This design was run with a modified .lib file in place of the original IHP SG13G2 PDK's. Gate delays, capacitances and power were changed (see the excerpt below), so these are not the results of the original IHP SG13G2. The PDK's .lef, .gds and wire RC files are unchanged.

## src/rtl/seg_adder_fu.sv

```systemverilog
// Segmented SIMD adder/subtractor: lanes fuse into power-of-two groups chosen per beat.
// Two-stage pipeline: S1 registers per-lane carry-select sums, S2 resolves group carries.
module seg_adder_fu #(
  parameter int WIDTH = 16,
  parameter int LANES = 4,
  parameter int MW    = 2
) (
  input  logic                   clk,
  input  logic                   reset_n,
  input  logic                   in_valid,
  output logic                   in_ready,
  input  logic [LANES*WIDTH-1:0] in_a,
  input  logic [LANES*WIDTH-1:0] in_b,
  input  logic [MW-1:0]          in_mode,
  input  logic                   in_sub,
  output logic                   out_valid,
  input  logic                   out_ready,
  output logic [LANES*WIDTH-1:0] out_sum,
  output logic [LANES-1:0]       out_carry,
  output logic [LANES-1:0]       out_ovf,
  output logic                   out_err,
  output logic [31:0]            beat_cnt
);
  localparam int LW = $clog2(LANES);

  logic                   s1_valid_reg;
  logic [LANES*WIDTH-1:0] s1_sum0_reg, s1_sum1_reg;
  logic [LANES-1:0]       s1_c0_reg, s1_c1_reg, s1_amsb_reg, s1_bmsb_reg;
  logic [MW-1:0]          s1_mode_reg;
  logic                   s1_sub_reg;

  logic adv1, adv2, accept;
  assign adv2     = !out_valid || out_ready;
  assign adv1     = !s1_valid_reg || adv2;
  assign in_ready = adv1;
  assign accept   = in_valid && adv1;

  // S1 combinational: both carry-in hypotheses for every lane
  logic [LANES*WIDTH-1:0] sum0_next, sum1_next;
  logic [LANES-1:0]       c0_next, c1_next, amsb_next, bmsb_next;

  generate
    for (genvar gi = 0; gi < LANES; gi++) begin : g_lane
      logic [WIDTH-1:0] a_l, b_l;
      assign a_l = in_a[gi*WIDTH +: WIDTH];
      assign b_l = in_sub ? ~in_b[gi*WIDTH +: WIDTH] : in_b[gi*WIDTH +: WIDTH];
      assign {c0_next[gi], sum0_next[gi*WIDTH +: WIDTH]} = {1'b0, a_l} + {1'b0, b_l};
      assign {c1_next[gi], sum1_next[gi*WIDTH +: WIDTH]} =
        {1'b0, a_l} + {1'b0, b_l} + (WIDTH+1)'(1);
      assign amsb_next[gi] = a_l[WIDTH-1];
      assign bmsb_next[gi] = b_l[WIDTH-1];
    end
  endgenerate

  always_ff @(posedge clk or negedge reset_n) begin
    if (!reset_n) begin
      s1_valid_reg <= 1'b0;
      s1_sum0_reg  <= '0;
      s1_sum1_reg  <= '0;
      s1_c0_reg    <= '0;
      s1_c1_reg    <= '0;
      s1_amsb_reg  <= '0;
      s1_bmsb_reg  <= '0;
      s1_mode_reg  <= '0;
      s1_sub_reg   <= 1'b0;
    end else if (adv1) begin
      s1_valid_reg <= in_valid;
      if (accept) begin
        s1_sum0_reg <= sum0_next;
        s1_sum1_reg <= sum1_next;
        s1_c0_reg   <= c0_next;
        s1_c1_reg   <= c1_next;
        s1_amsb_reg <= amsb_next;
        s1_bmsb_reg <= bmsb_next;
        s1_mode_reg <= in_mode;
        s1_sub_reg  <= in_sub;
      end
    end
  end

  // S2 combinational: ripple the lane carries, restarting at each group's lowest lane
  logic                   mode_ok;
  logic [LW-1:0]          grp_mask;
  logic [LANES*WIDTH-1:0] sum_next;
  logic [LANES-1:0]       carry_next, ovf_next;

  assign mode_ok  = (s1_mode_reg <= MW'(LW));
  assign grp_mask = ~({LW{1'b1}} << s1_mode_reg);

  always_comb begin
    logic cin, cout, msb;
    sum_next   = '0;
    carry_next = '0;
    ovf_next   = '0;
    cin        = s1_sub_reg;
    for (int k = 0; k < LANES; k++) begin
      if ((LW'(k) & grp_mask) == '0) cin = s1_sub_reg;
      cout = cin ? s1_c1_reg[k] : s1_c0_reg[k];
      sum_next[k*WIDTH +: WIDTH] = cin ? s1_sum1_reg[k*WIDTH +: WIDTH]
                                       : s1_sum0_reg[k*WIDTH +: WIDTH];
      msb = sum_next[k*WIDTH + WIDTH - 1];
      if ((LW'(k) & grp_mask) == grp_mask) begin
        carry_next[k] = cout;
        ovf_next[k]   = cout ^ (msb ^ s1_amsb_reg[k] ^ s1_bmsb_reg[k]);
      end
      cin = cout;
    end
  end

  always_ff @(posedge clk or negedge reset_n) begin
    if (!reset_n) begin
      out_valid <= 1'b0;
      out_sum   <= '0;
      out_carry <= '0;
      out_ovf   <= '0;
      out_err   <= 1'b0;
    end else if (adv2) begin
      out_valid <= s1_valid_reg;
      if (s1_valid_reg) begin
        out_sum   <= mode_ok ? sum_next : '0;
        out_carry <= mode_ok ? carry_next : '0;
        out_ovf   <= mode_ok ? ovf_next : '0;
        out_err   <= !mode_ok;
      end
    end
  end

  always_ff @(posedge clk or negedge reset_n) begin
    if (!reset_n) begin
      beat_cnt <= '0;
    end else if (out_valid && out_ready) begin
      beat_cnt <= beat_cnt + 32'd1;
    end
  end

endmodule

```

## config.mk

```make
export PLATFORM = ihp-sg13g2
export DESIGN_NAME = seg_adder_fu
export DESIGN_NICKNAME = d
export VERILOG_FILES = /design/src/rtl/seg_adder_fu.sv
export SDC_FILE = /design/constraint.sdc
export NUM_CORES = 1
export LEC_CHECK = 0
export ABC_CLOCK_PERIOD_IN_PS = 3150
export BUFFER_PORTS_ARGS = -buffer_cell sg13g2_buf_2
export CAP_MARGIN = 20
export CORE_MARGIN = 22
export CORE_UTILIZATION = 60
export DETAILED_ROUTE_END_ITERATION = 12
export LIB_FILES = /design/modified/sg13g2_stdcell_typ_1p20V_25C.lib
export PLACE_DENSITY = 0.83
export SLEW_MARGIN = 20
export SYNTH_ARGS = -nofsm -noshare
export SYNTH_HDL_FRONTEND = slang
export SYNTH_SLANG_ARGS = --single-unit
```

## constraint.sdc

```tcl
create_clock -name clk -period 3.15 [get_ports clk]
set_input_delay 0.1575 -clock clk [delete_from_list [all_inputs] [get_ports clk]]
set_output_delay 0.1575 -clock clk [all_outputs]
set_load 0.01 [all_outputs]
```

## ihp-sg13g2_excerpts/config.mk

```make
# Some lines of ihp-sg13g2/config.mk
# A value set with ?= is a default, which the design's own settings replace.
export DONT_USE_CELLS += \
sg13g2_lgcp_1 \
sg13g2_sighold \
sg13g2_slgcp_1 \
sg13g2_dfrbp_2
export IO_PLACER_V ?= Metal2
export IO_PLACER_H ?= Metal3
export MIN_ROUTING_LAYER    ?= Metal2
export MAX_ROUTING_LAYER    ?= Metal5
```

## ihp-sg13g2_excerpts/tech.lef

```lef
# Some lines of ihp-sg13g2/lef/sg13g2_tech.lef
LAYER Metal2
  TYPE ROUTING ;
  DIRECTION VERTICAL ;
  PITCH 0.48 ;
  WIDTH 0.20 ;
END Metal2
LAYER Metal3
  TYPE ROUTING ;
  DIRECTION HORIZONTAL ;
  PITCH 0.42 ;
  WIDTH 0.20 ;
END Metal3
LAYER Metal4
  TYPE ROUTING ;
  DIRECTION VERTICAL ;
  PITCH 0.48 ;
  WIDTH 0.20 ;
END Metal4
LAYER Metal5
  TYPE ROUTING ;
  DIRECTION HORIZONTAL ;
  PITCH 0.42 ;
  WIDTH 0.20 ;
END Metal5
# Some lines of ihp-sg13g2/lef/sg13g2_stdcell.lef
SITE CoreSite
  CLASS CORE ;
  SIZE 0.48 BY 3.78 ;
END CoreSite
```

## ihp-sg13g2_excerpts/setRC.tcl

```tcl
# Some lines of ihp-sg13g2/setRC.tcl
# Resistance in kohm and capacitance in pF, per um of wire. Final timing uses extracted values instead.
set_layer_rc -layer Metal2 -resistance 2.53519E-03 -capacitance 1.69121E-04
set_layer_rc -layer Metal3 -resistance 1.54329E-03 -capacitance 1.82832E-04
set_layer_rc -layer Metal4 -resistance 6.31424E-04 -capacitance 1.66454E-04
set_layer_rc -layer Metal5 -resistance 6.84051E-04 -capacitance 8.57431E-05
set_wire_rc -signal -resistance 2.07259E-03 -capacitance 1.73072E-04
set_wire_rc -clock -resistance 2.48603E-03 -capacitance 1.44812E-04
```

## ihp-sg13g2_excerpts/modified/cells.lib

```liberty
/* Modified .lib (not the original IHP SG13G2 values) */
/* Excerpt of the modified library that the flow read. Cells: for some kinds of gate, the type with
   the most total area after synthesis (run 1). Some cells of the worst setup path after layout (run
   1) are included. Delay tables are given for some arcs of that path, cut to the rows and columns
   near its slews and loads. Where several tables fit an arc's edges, the slowest sets its delay;
   tables that set no delay on this path are left out. Further tables are examples, with their first
   few index points only. Other cells, attributes and tables are omitted. */
/* /design/modified/sg13g2_stdcell_typ_1p20V_25C.lib (modified) */
library (sg13g2_stdcell_typ_1p20V_25C) {
  delay_model : table_lookup;
  capacitive_load_unit (1,pf);
  leakage_power_unit : "1pW";
  time_unit : "1ns";
  voltage_unit : "1V";
  input_threshold_pct_fall : 50;
  input_threshold_pct_rise : 50;
  nom_voltage : 1.2;
  output_threshold_pct_fall : 50;
  output_threshold_pct_rise : 50;
  slew_lower_threshold_pct_fall : 20;
  slew_lower_threshold_pct_rise : 20;
  slew_upper_threshold_pct_fall : 80;
  slew_upper_threshold_pct_rise : 80;
  power_lut_template (POWER_7x7ds1) {
    variable_1 : input_transition_time;
    variable_2 : total_output_net_capacitance;
  }
  lu_table_template (TIMING_DELAY_7x7ds1) {
    variable_1 : input_net_transition;
    variable_2 : total_output_net_capacitance;
  }
  power_lut_template (passive_POWER_7x1ds1) {
    variable_1 : input_transition_time;
  }
  cell (sg13g2_a22oi_1) {
    area : 10.8486;
    cell_leakage_power : 104.149;
    pin (Y) {
      direction : "output";
      function : "!((A1*A2)+(B1*B2))";
      timing () {
        related_pin : "A1";
        timing_sense : negative_unate;
        timing_type : combinational;
        cell_rise (TIMING_DELAY_7x7ds1) {
          index_1 ("0.0186, 0.0966");
          index_2 ("0.001, 0.0234, 0.039");
          values ( \
            "0.0421787, 0.144729, 0.215078", \
            "0.0639818, 0.170708, 0.241348" \
          );
        }
      }
    }
    pin (A1) {
      direction : "input";
      capacitance : 0.00391055;
      rise_capacitance : 0.00388152;
      fall_capacitance : 0.00393958;
    }
    pin (A2) {
      direction : "input";
      capacitance : 0.00390057;
      rise_capacitance : 0.0039653;
      fall_capacitance : 0.00383586;
    }
    pin (B1) {
      direction : "input";
      capacitance : 0.00382772;
      rise_capacitance : 0.00400056;
      fall_capacitance : 0.00365488;
    }
    pin (B2) {
      direction : "input";
      capacitance : 0.00379939;
      rise_capacitance : 0.00387928;
      fall_capacitance : 0.00371952;
    }
  }
  cell (sg13g2_and2_1) {
    area : 9.072;
    cell_leakage_power : 174.765;
    pin (X) {
      direction : "output";
      function : "(A*B)";
    }
    pin (A) {
      direction : "input";
      capacitance : 0.00322905;
      rise_capacitance : 0.00323135;
      fall_capacitance : 0.00322674;
    }
    pin (B) {
      direction : "input";
      capacitance : 0.00322087;
      rise_capacitance : 0.00328866;
      fall_capacitance : 0.00315308;
    }
  }
  cell (sg13g2_and4_2) {
    area : 16.3296;
    pin (X) {
      direction : "output";
      function : "(A*B*C*D)";
      timing () {
        related_pin : "D";
        timing_sense : positive_unate;
        timing_type : combinational;
        cell_rise (TIMING_DELAY_7x7ds1) {
          index_1 ("0.0966, 0.174, 0.3294, 0.6408");
          index_2 ("0.001, 0.0468, 0.078");
          values ( \
            "0.23592, 0.355109, 0.412487", \
            "0.261974, 0.382123, 0.439304", \
            "0.303398, 0.426624, 0.484355", \
            "0.368206, 0.498002, 0.55728" \
          );
        }
      }
    }
    pin (A) {
      direction : "input";
      capacitance : 0.00301456;
      rise_capacitance : 0.00300349;
      fall_capacitance : 0.00302565;
    }
    pin (B) {
      direction : "input";
      capacitance : 0.00316558;
      rise_capacitance : 0.00321528;
      fall_capacitance : 0.00311588;
    }
    pin (C) {
      direction : "input";
      capacitance : 0.0031628;
      rise_capacitance : 0.00322426;
      fall_capacitance : 0.00310133;
    }
    pin (D) {
      direction : "input";
      capacitance : 0.00317132;
      rise_capacitance : 0.00324474;
      fall_capacitance : 0.0030979;
    }
  }
  cell (sg13g2_buf_1) {
    area : 7.2576;
    cell_leakage_power : 88.2536;
    pin (X) {
      direction : "output";
      function : "A";
      timing () {
        related_pin : "A";
        timing_sense : positive_unate;
        timing_type : combinational;
        cell_rise (TIMING_DELAY_7x7ds1) {
          index_1 ("0.0186, 0.0966, 0.174");
          index_2 ("0.001, 0.0234");
          values ( \
            "0.0492039, 0.114162", \
            "0.0821446, 0.147736", \
            "0.10275, 0.169071" \
          );
        }
      }
    }
    pin (A) {
      direction : "input";
      capacitance : 0.002535;
      rise_capacitance : 0.00256786;
      fall_capacitance : 0.00250214;
    }
  }
  cell (sg13g2_dfrbpq_1) {
    area : 48.9888;
    cell_leakage_power : 387.992;
    pin (Q) {
      direction : "output";
      function : "IQ";
      timing () {
        related_pin : "CLK";
        timing_sense : non_unate;
        timing_type : rising_edge;
        cell_rise (TIMING_DELAY_7x7ds1) {
          index_1 ("0.0186, 0.0966");
          index_2 ("0.0234, 0.039");
          values ( \
            "0.274729, 0.328441", \
            "0.32203, 0.375886" \
          );
        }
      }
    }
    pin (CLK) {
      direction : "input";
      capacitance : 0.00357289;
      rise_capacitance : 0.00383046;
      fall_capacitance : 0.00327238;
      internal_power () {
        rise_power (passive_POWER_7x1ds1) {
          index_1 ("0.0186, 0.0966");
          values ( \
            "0.0113782, 0.0109803" \
          );
        }
      }
    }
    pin (D) {
      direction : "input";
      capacitance : 0.00183131;
      rise_capacitance : 0.00181829;
      fall_capacitance : 0.00184434;
    }
    pin (RESET_B) {
      direction : "input";
      capacitance : 0.00656179;
      rise_capacitance : 0.0065746;
      fall_capacitance : 0.00655111;
    }
    ff (IQ,IQN) {
      clear : "RESET_B'";
      clocked_on : "CLK";
      next_state : "D";
    }
  }
  cell (sg13g2_inv_1) {
    area : 5.4432;
    cell_leakage_power : 69.3035;
    pin (Y) {
      direction : "output";
      function : "!(A)";
      timing () {
        related_pin : "A";
        timing_sense : negative_unate;
        timing_type : combinational;
        cell_rise (TIMING_DELAY_7x7ds1) {
          index_1 ("0.0186, 0.0966, 0.174");
          index_2 ("0.001, 0.0234");
          values ( \
            "0.0191252, 0.0789541", \
            "0.0370451, 0.118462", \
            "0.0459971, 0.149758" \
          );
        }
      }
    }
    pin (A) {
      direction : "input";
      capacitance : 0.00381371;
      rise_capacitance : 0.00388254;
      fall_capacitance : 0.00374489;
    }
  }
  cell (sg13g2_mux2_1) {
    area : 18.144;
    cell_leakage_power : 342.411;
    pin (X) {
      direction : "output";
      function : "(!S*A0)+(S*A1)";
      timing () {
        related_pin : "A0";
        timing_sense : positive_unate;
        timing_type : combinational;
        cell_rise (TIMING_DELAY_7x7ds1) {
          index_1 ("0.0186, 0.0966");
          index_2 ("0.001, 0.0234, 0.039");
          values ( \
            "0.0583219, 0.110455, 0.143224", \
            "0.0845385, 0.136917, 0.169757" \
          );
        }
      }
      internal_power () {
        related_pin : "S";
        rise_power (POWER_7x7ds1) {
          index_1 ("0.0186, 0.0966, 0.174");
          index_2 ("0.001, 0.0234, 0.039");
          values ( \
            "0.0132521, 0.0138078, 0.0138479", \
            "0.0131187, 0.0136462, 0.0137315", \
            "0.0130732, 0.0134973, 0.0135872" \
          );
        }
      }
    }
    pin (A0) {
      direction : "input";
      capacitance : 0.00275274;
      rise_capacitance : 0.00279478;
      fall_capacitance : 0.0027107;
    }
    pin (A1) {
      direction : "input";
      capacitance : 0.00285576;
      rise_capacitance : 0.00289763;
      fall_capacitance : 0.0028139;
    }
    pin (S) {
      direction : "input";
      capacitance : 0.00499981;
      rise_capacitance : 0.00504562;
      fall_capacitance : 0.00495399;
    }
  }
  cell (sg13g2_nand2_1) {
    area : 7.2576;
    cell_leakage_power : 98.3072;
    pin (Y) {
      direction : "output";
      function : "!(A*B)";
      timing () {
        related_pin : "B";
        timing_sense : negative_unate;
        timing_type : combinational;
        cell_fall (TIMING_DELAY_7x7ds1) {
          index_1 ("0.0186, 0.0966, 0.174");
          index_2 ("0.001, 0.0234");
          values ( \
            "0.0262957, 0.0961313", \
            "0.0447708, 0.123795", \
            "0.0554784, 0.147269" \
          );
        }
      }
    }
    pin (A) {
      direction : "input";
      capacitance : 0.00378057;
      rise_capacitance : 0.00383521;
      fall_capacitance : 0.00372593;
    }
    pin (B) {
      direction : "input";
      capacitance : 0.00390134;
      rise_capacitance : 0.0040558;
      fall_capacitance : 0.00374686;
    }
  }
  cell (sg13g2_nor2_1) {
    area : 7.2576;
    cell_leakage_power : 116.093;
    pin (Y) {
      direction : "output";
      function : "!(A+B)";
    }
    pin (A) {
      direction : "input";
      capacitance : 0.00349678;
      rise_capacitance : 0.00346401;
      fall_capacitance : 0.00352956;
    }
    pin (B) {
      direction : "input";
      capacitance : 0.00335692;
      rise_capacitance : 0.00344169;
      fall_capacitance : 0.00327214;
    }
  }
  cell (sg13g2_nor3_2) {
    area : 16.3296;
    pin (Y) {
      direction : "output";
      function : "!(A+B+C)";
      timing () {
        related_pin : "B";
        timing_sense : negative_unate;
        timing_type : combinational;
        cell_rise (TIMING_DELAY_7x7ds1) {
          index_1 ("0.0186, 0.0966, 0.174");
          index_2 ("0.001, 0.0468");
          values ( \
            "0.0931644, 0.387929", \
            "0.128511, 0.429823", \
            "0.149479, 0.467532" \
          );
        }
      }
    }
    pin (A) {
      direction : "input";
      capacitance : 0.00662364;
      rise_capacitance : 0.006548;
      fall_capacitance : 0.00669929;
    }
    pin (B) {
      direction : "input";
      capacitance : 0.00661457;
      rise_capacitance : 0.00661267;
      fall_capacitance : 0.00661646;
    }
    pin (C) {
      direction : "input";
      capacitance : 0.00640763;
      rise_capacitance : 0.00660462;
      fall_capacitance : 0.00621062;
    }
  }
  cell (sg13g2_o21ai_1) {
    area : 9.072;
    cell_leakage_power : 117.775;
    pin (Y) {
      direction : "output";
      function : "!((A1+A2)*B1)";
      timing () {
        related_pin : "A1";
        timing_sense : negative_unate;
        timing_type : combinational;
        cell_rise (TIMING_DELAY_7x7ds1) {
          index_1 ("0.0186, 0.0966, 0.174");
          index_2 ("0.001, 0.0234, 0.039");
          values ( \
            "0.0501311, 0.16772, 0.248238", \
            "0.0715112, 0.192024, 0.272754", \
            "0.085413, 0.212824, 0.293849" \
          );
        }
      }
    }
    pin (A1) {
      direction : "input";
      capacitance : 0.00310183;
      rise_capacitance : 0.00318705;
      fall_capacitance : 0.00301661;
    }
    pin (A2) {
      direction : "input";
      capacitance : 0.00307335;
      rise_capacitance : 0.00324534;
      fall_capacitance : 0.00290137;
    }
    pin (B1) {
      direction : "input";
      capacitance : 0.00295286;
      rise_capacitance : 0.00303565;
      fall_capacitance : 0.00287007;
    }
  }
  cell (sg13g2_or2_1) {
    area : 9.072;
    cell_leakage_power : 143.619;
    pin (X) {
      direction : "output";
      function : "(A+B)";
      timing () {
        related_pin : "A";
        timing_sense : positive_unate;
        timing_type : combinational;
        cell_rise (TIMING_DELAY_7x7ds1) {
          index_1 ("0.0186, 0.0966");
          index_2 ("0.001, 0.0234, 0.039");
          values ( \
            "0.077786, 0.168831, 0.228768", \
            "0.129072, 0.220839, 0.280849" \
          );
        }
      }
    }
    pin (A) {
      direction : "input";
      capacitance : 0.00283906;
      rise_capacitance : 0.00282819;
      fall_capacitance : 0.00284992;
    }
    pin (B) {
      direction : "input";
      capacitance : 0.00264169;
      rise_capacitance : 0.0027013;
      fall_capacitance : 0.00258206;
    }
  }
  cell (sg13g2_xnor2_1) {
    area : 14.5152;
    cell_leakage_power : 264.883;
    pin (Y) {
      direction : "output";
      function : "!(A^B)";
      timing () {
        related_pin : "B";
        timing_sense : positive_unate;
        timing_type : combinational;
        when : "A";
        cell_fall (TIMING_DELAY_7x7ds1) {
          index_1 ("0.0186, 0.0966, 0.174");
          index_2 ("0.001, 0.0234");
          values ( \
            "0.0640265, 0.145239", \
            "0.0925226, 0.175883", \
            "0.111026, 0.195416" \
          );
        }
      }
      internal_power () {
        related_pin : "B";
        rise_power (POWER_7x7ds1) {
          index_1 ("0.0186, 0.0966, 0.174");
          index_2 ("0.001, 0.0234, 0.039");
          values ( \
            "0.0137616, 0.0137044, 0.0133922", \
            "0.0131782, 0.013451, 0.0133847", \
            "0.0131879, 0.0134751, 0.0133799" \
          );
        }
      }
    }
    pin (A) {
      direction : "input";
      capacitance : 0.00607153;
      rise_capacitance : 0.00610738;
      fall_capacitance : 0.00603569;
    }
    pin (B) {
      direction : "input";
      capacitance : 0.00549537;
      rise_capacitance : 0.00551838;
      fall_capacitance : 0.00547237;
    }
  }
}
```

The following results are with the modified .lib, not the original.
* Word-level counts from Yosys, hierarchy flattened *
Cells that the tools add are included.

storage, ports and cells
  output and inout bits = 107
  logic and storage cells = 79
  register bits after elaboration = 254
  input bits = 135

operators by class
  order comparisons = 1
  reductions and logical operators = 12
  multiplexer cells = 24
  bitwise operators = 17
  add/sub/neg operators = 9
  shift-type cells = 1

operators with widths
  operator                 count
  $mux W16                 8
  $add A16 B16 Y17         4
  $add A17 B1 Y17 const B  4
  $mux W64                 1
  $not A16 Y16             4
  $add A32 B1 Y32 const B  1
  $mux W1                  13
  $xor A1 B1 Y1            12
  $mux W4                  2
  $logic_not A2 Y1         3
  $reduce_and A2 Y1        2
  $logic_not A1 Y1         3
  $le A2 B2 Y1 const B     1
  $logic_and A1 B1 Y1      2
  $logic_or A1 B1 Y1       2
  $not A2 Y2               1
  $shl A2 B2 Y2 const A    1

* Logic depth before layout (Yosys ltp) *
Gate-level depths: netlist (run 1).

  depth after elaboration = 13
  mapped depth = 21
  depth with buffers taken out = 13

* Worst setup path before layout (run 1) *
Ideal clock, no wire load.

  path type = register -> register
  start point = reg beat_cnt[0]
  end point = reg beat_cnt[31]
  path slack = 300 ps
  arrival = 2698 ps
  period minus slack after synthesis = 2850 ps
  stages on the path, launching flop included = 16
  library setup time = 152 ps
  required time = 2998 ps
  buffers on the path = 2
  path through = dfrbpq_1 nand3_1 nor3_2 and4_2 and3_2 and3_1 buf_4 and4_2 nand3_1 nor3_2 and4_1 buf_4 nand2_2 nor2_2 nand3_1 xnor2_1

between the ends
  word-level cells in the longest chain between the ends = 1

RTL lines
  item                    line  text
  start, declared         22    output logic [31:0] beat_cnt
  start signal, assigned  132   beat_cnt <= beat_cnt + 32'd1;
  $add A32 B1 Y32         132

No other way between the ends.
A chain may end at the register's enable or synchronous reset.

* Final worst setup path (run 1) *
  start point = reg beat_cnt[0]
  end point = reg beat_cnt[28]

Same word-level chain as after synthesis.

* The excerpt's cells in the synthesized netlist (run 1) *
cells by type
  cell type                      count  area of all instances (um^2)
  dfrbpq_1                       254    12443.2
  xnor2_1                        165    2395.0
  mux2_1                         125    2268.0
  o21ai_1                        221    2004.9
  nand2_1                        206    1495.1
  buf_1                          176    1277.3
  a22oi_1                        113    1225.9
  nor2_1                         112    812.9
  inv_1                          142    772.9
  and2_1                         39     353.8
  or2_1                          37     335.7
  nor3_2                         7      114.3
  and4_2                         2      32.7
  types not in the excerpt (25)  656    7339.2
  total                          2255   32870.8

* Slew, load and delay along the final worst setup path (run 1) *
With extracted wires. A load is pins plus wire; the timer also models wire resistance, so a delay can differ from the table's value at that load.

start of the path
  path type = register -> register
  clock arrival at the launching flip-flop = 0.2972 ns

arcs
  cell type  arc     edge in and out  input wire delay (ns)  slew at the input (ns)  load (pF)  cell delay (ns)
  dfrbpq_1   CLK->Q  rise->rise       0.0000                 0.0257                  0.0286     0.2968
  nand3_1    A->Y    rise->fall       0.0004                 0.1508                  0.0158     0.1400
  nor3_2     C->Y    fall->rise       0.0002                 0.1235                  0.0185     0.2275
  and4_2     D->X    rise->rise       0.0002                 0.2244                  0.0169     0.3173
  and3_2     C->X    rise->rise       0.0002                 0.0824                  0.0192     0.2220
  and3_1     C->X    rise->rise       0.0002                 0.0775                  0.0217     0.2339
  and4_2     D->X    rise->rise       0.0001                 0.1250                  0.0172     0.2876
  nand3_1    C->Y    rise->fall       0.0002                 0.0828                  0.0200     0.1479
  nor3_2     B->Y    fall->rise       0.0002                 0.1455                  0.0078     0.1877
  and4_1     D->X    rise->rise       0.0000                 0.1368                  0.0255     0.3215
  and4_1     D->X    rise->rise       0.0002                 0.1461                  0.0113     0.2632
  nand2_1    B->Y    rise->fall       0.0001                 0.0851                  0.0065     0.0612
  xnor2_1    B->Y    fall->fall       0.0001                 0.0483                  0.0020     0.0787

at the end point
  arrival = 3.0845 ns
  required time = 3.3033 ns
  path slack = 0.2189 ns

The following results are with the modified .lib, not the original.
==> results of run 1 <==
==> critical path, stage by stage, from the launching register on <==
cell	delay (ns)
dfrbpq_1	0.30
nand3_1	0.14
nor3_2	0.23
and4_2	0.32
and3_2	0.22
and3_1	0.23
and4_2	0.29
nand3_1	0.15
nor3_2	0.19
and4_1	0.32
and4_1	0.26
nand2_1	0.06
xnor2_1	0.08
==> cell usage in the layout (no fill, tap or decap), types with 7 or more instances in the layout <==
cell type / n
xor2_1: 88
and4_1: 7
buf_1: 189
and2_1: 39
a22oi_1: 113
nand2b_1: 54
inv_1: 142
a21oi_1: 111
nand2_1: 206
buf_16: 32
nor4_1: 10
mux2_1: 125
and3_1: 12
nor3_1: 40
nor2_1: 112
nand4_1: 27
nand3_1: 85
dfrbpq_1: 254
or2_1: 37
a21o_1: 44
o21ai_1: 221
or3_1: 10
xnor2_1: 165
a221oi_1: 27
nor3_2: 7
buf_8: 10
buf_2: 252
nand3b_1: 15
nor2b_1: 45
==> cell type report <==
type | instances | area (sq um)
Multi-Input combinational cell | 1616 | 17500
Timing Repair Buffer | 444 | 3710
Clock inverter | 1 | 7.26
Fill cell | 2622 | 17800
Clock buffer | 41 | 1660
Inverter | 142 | 773
Sequential cell | 254 | 12400
==> routing by layer <==
metal	vias up	global-route usage (%)
Metal5	-	0
Metal4	0	0.402
Metal3	510	17.8
Metal2	7565	28.3
Metal1	8281	-
==> report_power, final <==
group	internal, mW	switching, mW	total, mW
combinational	1.81	1.52	3.33
clock	2.53	1.04	3.58
sequential	5.69	0.397	6.09
==> how the worst max path moves through the flow <==
stage / startpoint / end / slack, ns
after global placement: in_sub / s1_sum1_reg[15]$_DFFE_PN0P_ / 0.16
after CTS: beat_cnt[0]$_DFFE_PN0P_ / beat_cnt[28]$_DFFE_PN0P_ / 0.13
after floorplan: beat_cnt[0]$_DFFE_PN0P_ / beat_cnt[31]$_DFFE_PN0P_ / 0.30
after detailed placement: in_sub / s1_sum1_reg[15]$_DFFE_PN0P_ / 0.03
after global routing: beat_cnt[0]$_DFFE_PN0P_ / beat_cnt[28]$_DFFE_PN0P_ / 0.02
final: beat_cnt[0]$_DFFE_PN0P_ / beat_cnt[28]$_DFFE_PN0P_ / 0.22
==> logic make-up (layout without fill, tap and decap cells) <==
| family | after synthesis | after routing | share of synthesized area, % |
|---|---|---|---|
| and+or+nand+nor | 720 | 720 | 19.2 |
| AOI/OAI and AO/OA | 516 | 516 | 15.8 |
| buffers and inverters | 385 | 628 | 8.85 |
| DFF | 254 | 254 | 37.9 |
| xor gates and xnor gates | 253 | 253 | 11.2 |
| muxes | 127 | 127 | 7.13 |
==> timing repair <==
| item | in CTS | in global routing |
|---|---|---|
| hold buffers | 0 | 1 |
| resized for setup | 0 | 0 |
| setup endpoints to repair | 0 | 5 |
| setup buffers | 0 | 3 |
| endpoints found under the hold margin | 0 | 1 |
==> flow_metrics.py, run 1 <==
metrics = {
    "layout": {
        "design_area_sq_mm": 0.0361,
        "final_util_pct": 67.0,
        "layout-area-overhead-vs-synth_pct": 9.87,
        "insertedDiodeCount": 0,
        "fin_cells": 2498,
        "nets": 2634,
        "drive_above_1_share_pct": 12.5,
    },
    "logic_synthesis": {
        "synth_flop_cell": "dfrbpq_1",
        "synth_area_leader_cell": "dfrbpq_1",
        "yosysUniqueCellTypes": 38,
        "synth_area_leaders": "dfrbpq_1, xnor2_1, mux2_1",
        "syn_inst": 2255,
        "yosys_warnings": 1,
        "synth_most_common_cell": "dfrbpq_1",
        "syn_nets": 2390,
        "ys_ff_latch": 254,
        "syn_area_sq_mm": 0.0329,
        "yosysTopAreaCellShare_pct": 37.9,
        "synth_seq_area_share_pct": 37.9,
        "synth_top_cells_by_count": "dfrbpq_1, o21ai_1, nand2_1",
        "postSynthAreaPerCell_sq_um": 14.6,
    },
    "detailed_routing": {
        "highest_layer": "Metal4",
        "wl_per_cell_um": 27.7,
        "viasPerCell": 6.55,
        "vias": 16400,
        "drtIter0Drc": 1002,
        "drc_errors": 0,
        "metal4_length_um": 3160,
        "drt_wl_total_um": 69100,
        "drt-metal2-wl_um": 35700,
        "dr.pass1.iters": 5,
        "drtAntennaViolNets": 0,
        "wl_metal3_um": 30200,
    },
    "sta": {
        "layout_setup_ws_ns": 0.219,
        "hold_viol": 0,
        "tns_ns": 0,
        "drv_fanout": 0,
        "fmax_mhz": 341,
        "period_needed_ns": 2.93,
        "worst_clock_skew_ns": 0.0132,
        "finalSetupViolations": 0,
        "period_share_pct": 93.1,
        "worstMarginPinSlew_ns": 0.421,
        "holdWs_ns": 0.0556,
        "slew_headroom_pct": 83.2,
        "grt_setup_unrepaired": "no",
        "drv_slew": 0,
    },
    "power_and_ir_drop": {
        "p_leak_nw": 1390,
        "power_density_mw_per_mm2": 360,
        "power.total_mw": 13.0,
        "max-vdd-ir-drop_mv": 10.2,
    },
    "clock_network": {
        "cts_buffers": 41,
        "insertion_delay_ns": 0.30,
        "clk_path_buf_depth": 3,
        "path_clk_slew_ns": 0.03,
        "htreeDepth": 3,
        "cts_tree": "done",
        "cts_root_buffer": "buf_8",
        "clkSinkCount": 254,
    },
    "placed_design": {
        "dp.cells": 2452,
        "port_buffers": 241,
        "post-dp-hpwl_um": 55800,
        "place_ws_ns": 0.0334,
        "place_area_sq_mm": 0.0344,
        "globalplace.congestion": 0.537,
    },
    "min_path": {
        "min_path_type": "in -> reg",
        "min_to": "s1_mode_reg[0]$_DFFE_PN0P_",
        "hold_start": "in_mode[0]",
        "hold_depth": 2,
    },
    "setup_path": {
        "start_kind": "flop",
        "cp_max_fo": 5,
        "cp-end-kind": "flop",
        "critPathArrivalTime_ns": 3.08,
        "ff2ff_path_depth": 12,
        "r2r_slack_ns": 0.22,
        "worstReg2RegStart": "beat_cnt[0]$_DFFE_PN0P_",
        "critPathRequiredTime_ns": 3.30,
        "r2r-end": "beat_cnt[28]$_DFFE_PN0P_",
        "crit_type": "reg -> reg",
    },
    "die": {
        "die_w_um": 278,
        "boundaryPins": 242,
        "die_height_um": 278,
        "dieArea_sq_mm": 0.0773,
        "tapCellCount": 0,
        "coreArea_sq_mm": 0.0539,
        "initial_core_util_pct": 61.0,
        "row_count": 61,
    },
    "global_route": {
        "track_usage_pct": 11.3,
        "grt_pass1_vias": 15900,
        "grt_start_max_net_pins": 9,
        "antenna_found_initial": 0,
        "grt_pass1_wl_um": 106000,
        "grt_remaining_overflow": 0,
    },
    "run_status": {
        "status": "complete, no violations",
    },
    "flow_run": {
        "cap_violations": 0,
    },
}
Power figures use the tool's default switching activity.
==> inputs of run 2 (changes only) <==
--- a/config.mk
+++ b/config.mk
@@ -5,14 +5,14 @@
 export SDC_FILE = /design/constraint.sdc
 export NUM_CORES = 1
 export LEC_CHECK = 0
-export ABC_CLOCK_PERIOD_IN_PS = 3150
+export ABC_CLOCK_PERIOD_IN_PS = 3500
 export BUFFER_PORTS_ARGS = -buffer_cell sg13g2_buf_2
 export CAP_MARGIN = 20
 export CORE_MARGIN = 22
-export CORE_UTILIZATION = 60
+export CORE_UTILIZATION = 65
 export DETAILED_ROUTE_END_ITERATION = 12
 export LIB_FILES = /design/modified/sg13g2_stdcell_typ_1p20V_25C.lib
-export PLACE_DENSITY = 0.83
+export PLACE_DENSITY = 0.89
 export SLEW_MARGIN = 20
 export SYNTH_ARGS = -nofsm -noshare
 export SYNTH_HDL_FRONTEND = slang
==> constraint.sdc (replaced) <==
create_clock -name clk -period 3.5 [get_ports clk]
set_input_delay 0.7 -clock clk [delete_from_list [all_inputs] [get_ports clk]]
set_output_delay 0.7 -clock clk [all_outputs]
set_load 0.01 [all_outputs]
The following results are with the modified .lib, not the original.
==> run 2 against run 1 <==
Net effect:
- global-route usage grew 1.4 points
- total power shrank 9.3%
- non-clock buffer count is 19 higher
- sequential share of layout area decreased by 0.16 points
- clock power down 9.8%
- sequential power shrank 9.7%
- die area shrank 6.5%
- flip-flop and latch count unchanged
- via count up 3.3%
- count of clock-buffer cells in the layout unchanged
- first-iteration DRC count grew 17%
- setup slack worse by 0.050 ns
==> flow_metrics.py, run 2 (same netlist as run 1, synthesis figures left out) <==
metrics = {
    "placed_design": {
        "globalplace.congestion": 0.572,
        "post-dp-hpwl_um": 57600,
        "port_buffers": 241,
        "place_area_sq_mm": 0.0346,
    },
    "setup_path": {
        "cpMostUsedCell": "a221oi_1",
        "cp_slowest_cell": "or4_1",
        "crit_type": "in -> reg",
        "cp_max_fo": 7,
        "critPathRequiredTime_ns": 3.65,
        "max_stage_delay_ns": 0.41,
        "critPathArrivalTime_ns": 3.48,
        "start_kind": "input pin",
        "cp-end-kind": "flop",
        "cp_cell_sequence": "buf_2 > nor2_1 > and2_1 > a221oi_1 > nor4_1 > nor3_2 > a221oi_1 > buf_1 > nand3b_1 > nand4_1 > xnor2_1 > or4_1 > nor3_1 > xor2_1 > o21ai_1",
    },
    "detailed_routing": {
        "drt_wl_total_um": 72300,
        "viasPerCell": 6.72,
        "dr.pass1.iters": 5,
        "drc_errors": 0,
        "vias": 16900,
        "wl_per_cell_um": 28.7,
        "drtAntennaViolNets": 0,
        "drtIter0Drc": 1171,
    },
    "layout": {
        "layout_commonest_cell": "dfrbpq_1",
        "insertedDiodeCount": 0,
        "final_util_pct": 72.4,
        "final_cell_mix": "dfrbpq_1, buf_2, o21ai_1",
        "design_area_sq_mm": 0.0363,
        "nets": 2653,
        "layout-area-overhead-vs-synth_pct": 10.4,
        "drive_above_1_share_pct": 12.5,
    },
    "power_and_ir_drop": {
        "max-vdd-ir-drop_mv": 3.29,
        "power.total_mw": 11.8,
        "p_sw_mw": 2.73,
        "power_frac_seq_pct": 46.7,
        "combPwrFrac_pct": 25.9,
        "clkPwrFrac_pct": 27.4,
        "p_sw_share_pct": 23.2,
        "p_leak_nw": 1150,
        "internal_power_mw": 9.05,
        "power_density_mw_per_mm2": 325,
    },
    "clock_network": {
        "cts_tree": "done",
        "htreeDepth": 3,
        "clkSinkCount": 254,
        "cts_buffers": 41,
        "cts_root_buffer": "buf_8",
        "path_clk_slew_ns": 0.03,
        "insertion_delay_ns": 0.30,
        "cts_setup_buffers": 0,
        "clk_path_buf_depth": 3,
    },
    "global_route": {
        "antenna_found_initial": 0,
        "grt_remaining_overflow": 0,
        "grt_pass1_vias": 16200,
        "grt_pass1_wl_um": 112000,
        "track_usage_pct": 12.8,
        "grt_start_max_net_pins": 9,
    },
    "sta": {
        "holdWs_ns": 0.315,
        "hold_viol": 0,
        "slew_headroom_pct": 83.9,
        "worstMarginPinSlew_ns": 0.404,
        "grt_setup_unrepaired": "no",
        "fmax_mhz": 300,
        "drv_slew": 0,
        "worst_clock_skew_ns": 0.00935,
        "finalSetupViolations": 0,
        "period_share_pct": 95.2,
        "drv_fanout": 0,
        "period_needed_ns": 3.33,
    },
    "die": {
        "initial_core_util_pct": 65.6,
        "dieArea_sq_mm": 0.0723,
        "row_count": 59,
        "die_w_um": 269,
        "coreArea_sq_mm": 0.0501,
        "tapCellCount": 0,
        "die_height_um": 269,
        "boundaryPins": 242,
    },
    "min_path": {
        "min_path_type": "reg -> reg",
    },
    "flow_run": {
        "cap_violations": 0,
    },
    "run_status": {
        "status": "complete, no violations",
    },
}
==> run 2: cell types whose count changed in the layout (fill, tap and decap cells not counted), sizes merged <==
| cell | before | now |
|---|---|---|
| buf | 484 | 504 |
| dlygate4sd3 | 1 | 0 |
==> run 2: worst paths after layout <==
| path | start | to | slack, ns | cells past startpoint |
|---|---|---|---|---|
| max | in_sub | s1_sum1_reg[62]$_DFFE_PN0P_ | 0.17 | 15 |
| min | s1_sum1_reg[21]$_DFFE_PN0P_ | s1_sum1_reg[21]$_DFFE_PN0P_ | 0.32 | 2 |
| max reg2reg | beat_cnt[0]$_DFFE_PN0P_ | beat_cnt[31]$_DFFE_PN0P_ | 0.40 | 13 |
| min reg2reg | s1_sum1_reg[21]$_DFFE_PN0P_ | s1_sum1_reg[21]$_DFFE_PN0P_ | 0.32 | 2 |
| max in group asynchronous | reset_n | s1_sum1_reg[12]$_DFFE_PN0P_ | 1.71 | 5 |
| min in group asynchronous | reset_n | s1_sum0_reg[35]$_DFFE_PN0P_ | 0.70 | 1 |
==> run 2: repair_timing <==
item,4_1_cts,5_1_grt
gates resized for setup,0,1
hold buffers,0,0
endpoints found under the setup margin,0,1
endpoints found under the hold margin,0,0
==> run 2: final cells by class <==
type | count | area, sq um
Clock buffer | 41 | 1660
Clock inverter | 1 | 7.26
Fill cell | 2217 | 13800
Inverter | 142 | 773
Multi-Input combinational cell | 1616 | 17500
Sequential cell | 254 | 12400
Timing Repair Buffer | 463 | 3870
==> run 2: metal layers <==
layer	routed length, um	share of wire, %	track usage, %	vias up
Metal1	-	-	-	8318
Metal2	37100	51	32.9	7871
Metal3	31100	43	19.2	710
Metal4	4160	5.8	0.449	4
Metal5	23	0.032	0	-
==> run 2: power by group through the flow <==
stage,Clock [mW],Sequential [mW],Combinational (mW)
finish,3.23,5.50,3.05
global route,3.34,5.56,3.28
detailed placement,0,5.52,3.00
CTS,3.23,5.50,3.04
global placement,0,5.48,2.91
floorplan,0,5.44,2.14
==> run 2: metrics by stage <==
step	setup WS, ns	instances	setup TNS (ns)
floorplan	0.260	2255	0
global placement	0.0990	2475	0
detailed placement	-0.00139	2475	-0.00139
CTS	0.207	2517	0
global route	0.0668	2517	0
finish	0.169	2517	0
==> run 2: worst max-delay path, delay by kind of cell <==
| family | cells | cell delay, ns |
|---|---|---|
| buffers and inverters | 2 | 0.29 |
| and+or+nand+nor | 8 | 1.85 |
| xor gates and xnor gates | 2 | 0.30 |
| AOI/OAI and AO/OA | 3 | 0.34 |
==> inputs of run 3 (changes only) <==
--- a/config.mk
+++ b/config.mk
@@ -11,8 +11,9 @@
 export CORE_MARGIN = 22
 export CORE_UTILIZATION = 65
 export DETAILED_ROUTE_END_ITERATION = 12
+export GPL_ROUTABILITY_DRIVEN = 0
 export LIB_FILES = /design/modified/sg13g2_stdcell_typ_1p20V_25C.lib
-export PLACE_DENSITY = 0.89
+export PLACE_DENSITY_LB_ADDON = 0.25
 export SLEW_MARGIN = 20
 export SYNTH_ARGS = -nofsm -noshare
 export SYNTH_HDL_FRONTEND = slang
The following results are with the modified .lib, not the original.
==> run 3 against run 2 <==
Net effect:
- non-clock buffer count decreased by 12
- final area decreased by 0.34%
- utilization decreased by 0.24 points
- combinational power decreased by 2%
- count of clock-buffer cells in the layout unchanged
- via count decreased by 3.9%
- critical endpoint is now s1_sum1_reg[15]$_DFFE_PN0P_
==> flow_metrics.py, run 3 (same netlist as run 1, synthesis figures left out) <==
metrics = {
    "detailed_routing": {
        "drc_errors": 0,
        "drtIter0Drc": 972,
        "drt_wl_total_um": 67000,
        "wl_metal3_um": 28700,
        "highest_layer": "Metal5",
        "drt-metal2-wl_um": 36100,
        "drtAntennaViolNets": 0,
        "viasPerCell": 6.49,
        "dr.pass1.iters": 5,
        "wl_per_cell_um": 26.8,
        "metal4_length_um": 2270,
        "vias": 16200,
    },
    "sta": {
        "finalSetupViolations": 0,
        "grt_setup_unrepaired": "no",
        "drv_slew": 0,
        "layout_setup_ws_ns": 0.256,
        "period_needed_ns": 3.24,
        "slew_headroom_pct": 85.5,
        "hold_viol": 0,
        "tns_ns": 0,
        "fmax_mhz": 308,
        "period_share_pct": 92.7,
        "worstMarginPinSlew_ns": 0.363,
        "worst_clock_skew_ns": 0.0133,
        "drv_fanout": 0,
    },
    "placed_design": {
        "post-dp-hpwl_um": 54100,
        "port_buffers": 241,
        "place_ws_ns": 0.00852,
    },
    "clock_network": {
        "htreeDepth": 3,
        "cts_root_buffer": "buf_8",
        "postCtsHoldBufs": 0,
        "cts_setup_buffers": 0,
        "cts.repair.resized": 0,
        "cts_tree": "done",
        "cts_buffers": 41,
        "clk_path_buf_depth": 3,
        "clkSinkCount": 254,
        "path_clk_slew_ns": 0.03,
        "insertion_delay_ns": 0.31,
    },
    "power_and_ir_drop": {
        "power.total_mw": 11.7,
        "power_density_mw_per_mm2": 323,
        "internal_power_mw": 9.04,
        "p_sw_share_pct": 22.6,
        "clkPwrFrac_pct": 27.6,
        "power_frac_seq_pct": 46.8,
        "combPwrFrac_pct": 25.5,
        "p_sw_mw": 2.64,
        "p_leak_nw": 1130,
        "max-vdd-ir-drop_mv": 12.3,
    },
    "setup_path": {
        "crit_type": "in -> reg",
        "max_stage_delay_ns": 0.38,
        "start_kind": "input pin",
        "cp-end-kind": "flop",
        "cp-startpoint": "in_sub",
        "cp_slowest_cell": "nor4_1",
        "critPathArrivalTime_ns": 3.40,
        "worstReg2RegStart": "beat_cnt[0]$_DFFE_PN0P_",
        "cp_cell_sequence": "buf_2 > buf_2 > buf_1 > nor2b_1 > a22oi_1 > o21ai_1 > or2_1 > and4_1 > a21o_1 > and4_1 > or4_1 > nand3_1 > or2_1 > nor4_1 > xor2_1 > o21ai_1",
        "cp_max_fo": 7,
        "critPathRequiredTime_ns": 3.65,
    },
    "layout": {
        "nets": 2641,
        "layout_commonest_cell": "dfrbpq_1",
        "drive_above_1_share_pct": 12.4,
        "multi_input_area_sq_mm": 0.0175,
        "layout-area-overhead-vs-synth_pct": 10.0,
        "insertedDiodeCount": 0,
        "register_area_sq_mm": 0.0124,
        "final_cell_mix": "dfrbpq_1, buf_2, o21ai_1",
        "fillers": 2343,
    },
    "global_route": {
        "antenna_found_initial": 0,
        "grt_pass1_wl_um": 104000,
        "grt_pass1_vias": 15800,
        "grt_start_max_net_pins": 9,
        "grt_remaining_overflow": 0,
        "track_usage_pct": 11.8,
    },
    "die": {
        "boundaryPins": 242,
        "coreArea_sq_mm": 0.0501,
        "initial_core_util_pct": 65.6,
        "tapCellCount": 0,
        "die_height_um": 269,
        "dieArea_sq_mm": 0.0723,
        "die_w_um": 269,
        "row_count": 59,
    },
    "flow_run": {
        "cap_violations": 0,
    },
    "run_status": {
        "status": "complete, no violations",
    },
    "min_path": {
        "hold_start": "s1_sum1_reg[7]$_DFFE_PN0P_",
        "min_path_type": "reg -> reg",
    },
}
## run 3: cell types whose count changed in the layout (fill, tap and decap cells not counted), sizes merged
cell / previous run / this run
buf: 504 / 492
## run 3: per-stage QoR
| step | util, % | hold slack [ns] | cell area (sq um) | cells |
|---|---|---|---|---|
| after detailed placement | 68.9 | 0.308 | 34500 | 2463 |
| final | 72.2 | 0.316 | 36200 | 2505 |
| after floorplan | - | 0.295 | 32900 | 2255 |
| after CTS | 72.2 | 0.317 | 36200 | 2505 |
| after global routing | 72.2 | 0.329 | 36200 | 2505 |
| after global placement | 68.9 | 0.304 | 34500 | 2463 |
## run 3: worst paths after layout
check | end | slack, ns | cells past startpoint
max in group asynchronous | s1_sum0_reg[62]$_DFFE_PN0P_ | 1.79 | 5
min reg2reg | s1_sum1_reg[7]$_DFFE_PN0P_ | 0.32 | 2
max reg2reg | beat_cnt[31]$_DFFE_PN0P_ | 0.45 | 13
max | s1_sum1_reg[15]$_DFFE_PN0P_ | 0.26 | 16
min | s1_sum1_reg[7]$_DFFE_PN0P_ | 0.32 | 2
min in group asynchronous | s1_sum1_reg[28]$_DFFE_PN0P_ | 0.73 | 1
## run 3: power by group through the flow
| stage | Clock [mW] | Sequential, mW | Combinational [mW] |
|---|---|---|---|
| floorplan | 0 | 5.44 | 2.14 |
| global placement | 0 | 5.47 | 2.89 |
| detailed placement | 0 | 5.49 | 2.96 |
| CTS | 3.24 | 5.47 | 2.98 |
| global route | 3.34 | 5.52 | 3.22 |
| finish | 3.23 | 5.46 | 2.98 |
## run 3: worst max-delay path, delay by kind of cell
family,cells,cell delay (ns)
AOI/OAI and AO/OA,4,0.41
xor gates and xnor gates,1,0.16
buffers and inverters,3,0.36
and+or+nand+nor,8,1.75
## run 3: metal layers
layer	up-vias	track usage, %
Metal3	428	17.9
Metal4	2	0.114
Metal1	8309	-
Metal2	7510	30.7
Metal5	-	0
## run 3: final cells by class
type | instances | share of cell area [%]
clock buffers | 41 | 4.60
repair buffers | 451 | 10.4
flip-flops and latches | 254 | 34.4
clock inverters | 1 | 0.0201
multi-input cells | 1616 | 48.4
inverters | 142 | 2.14
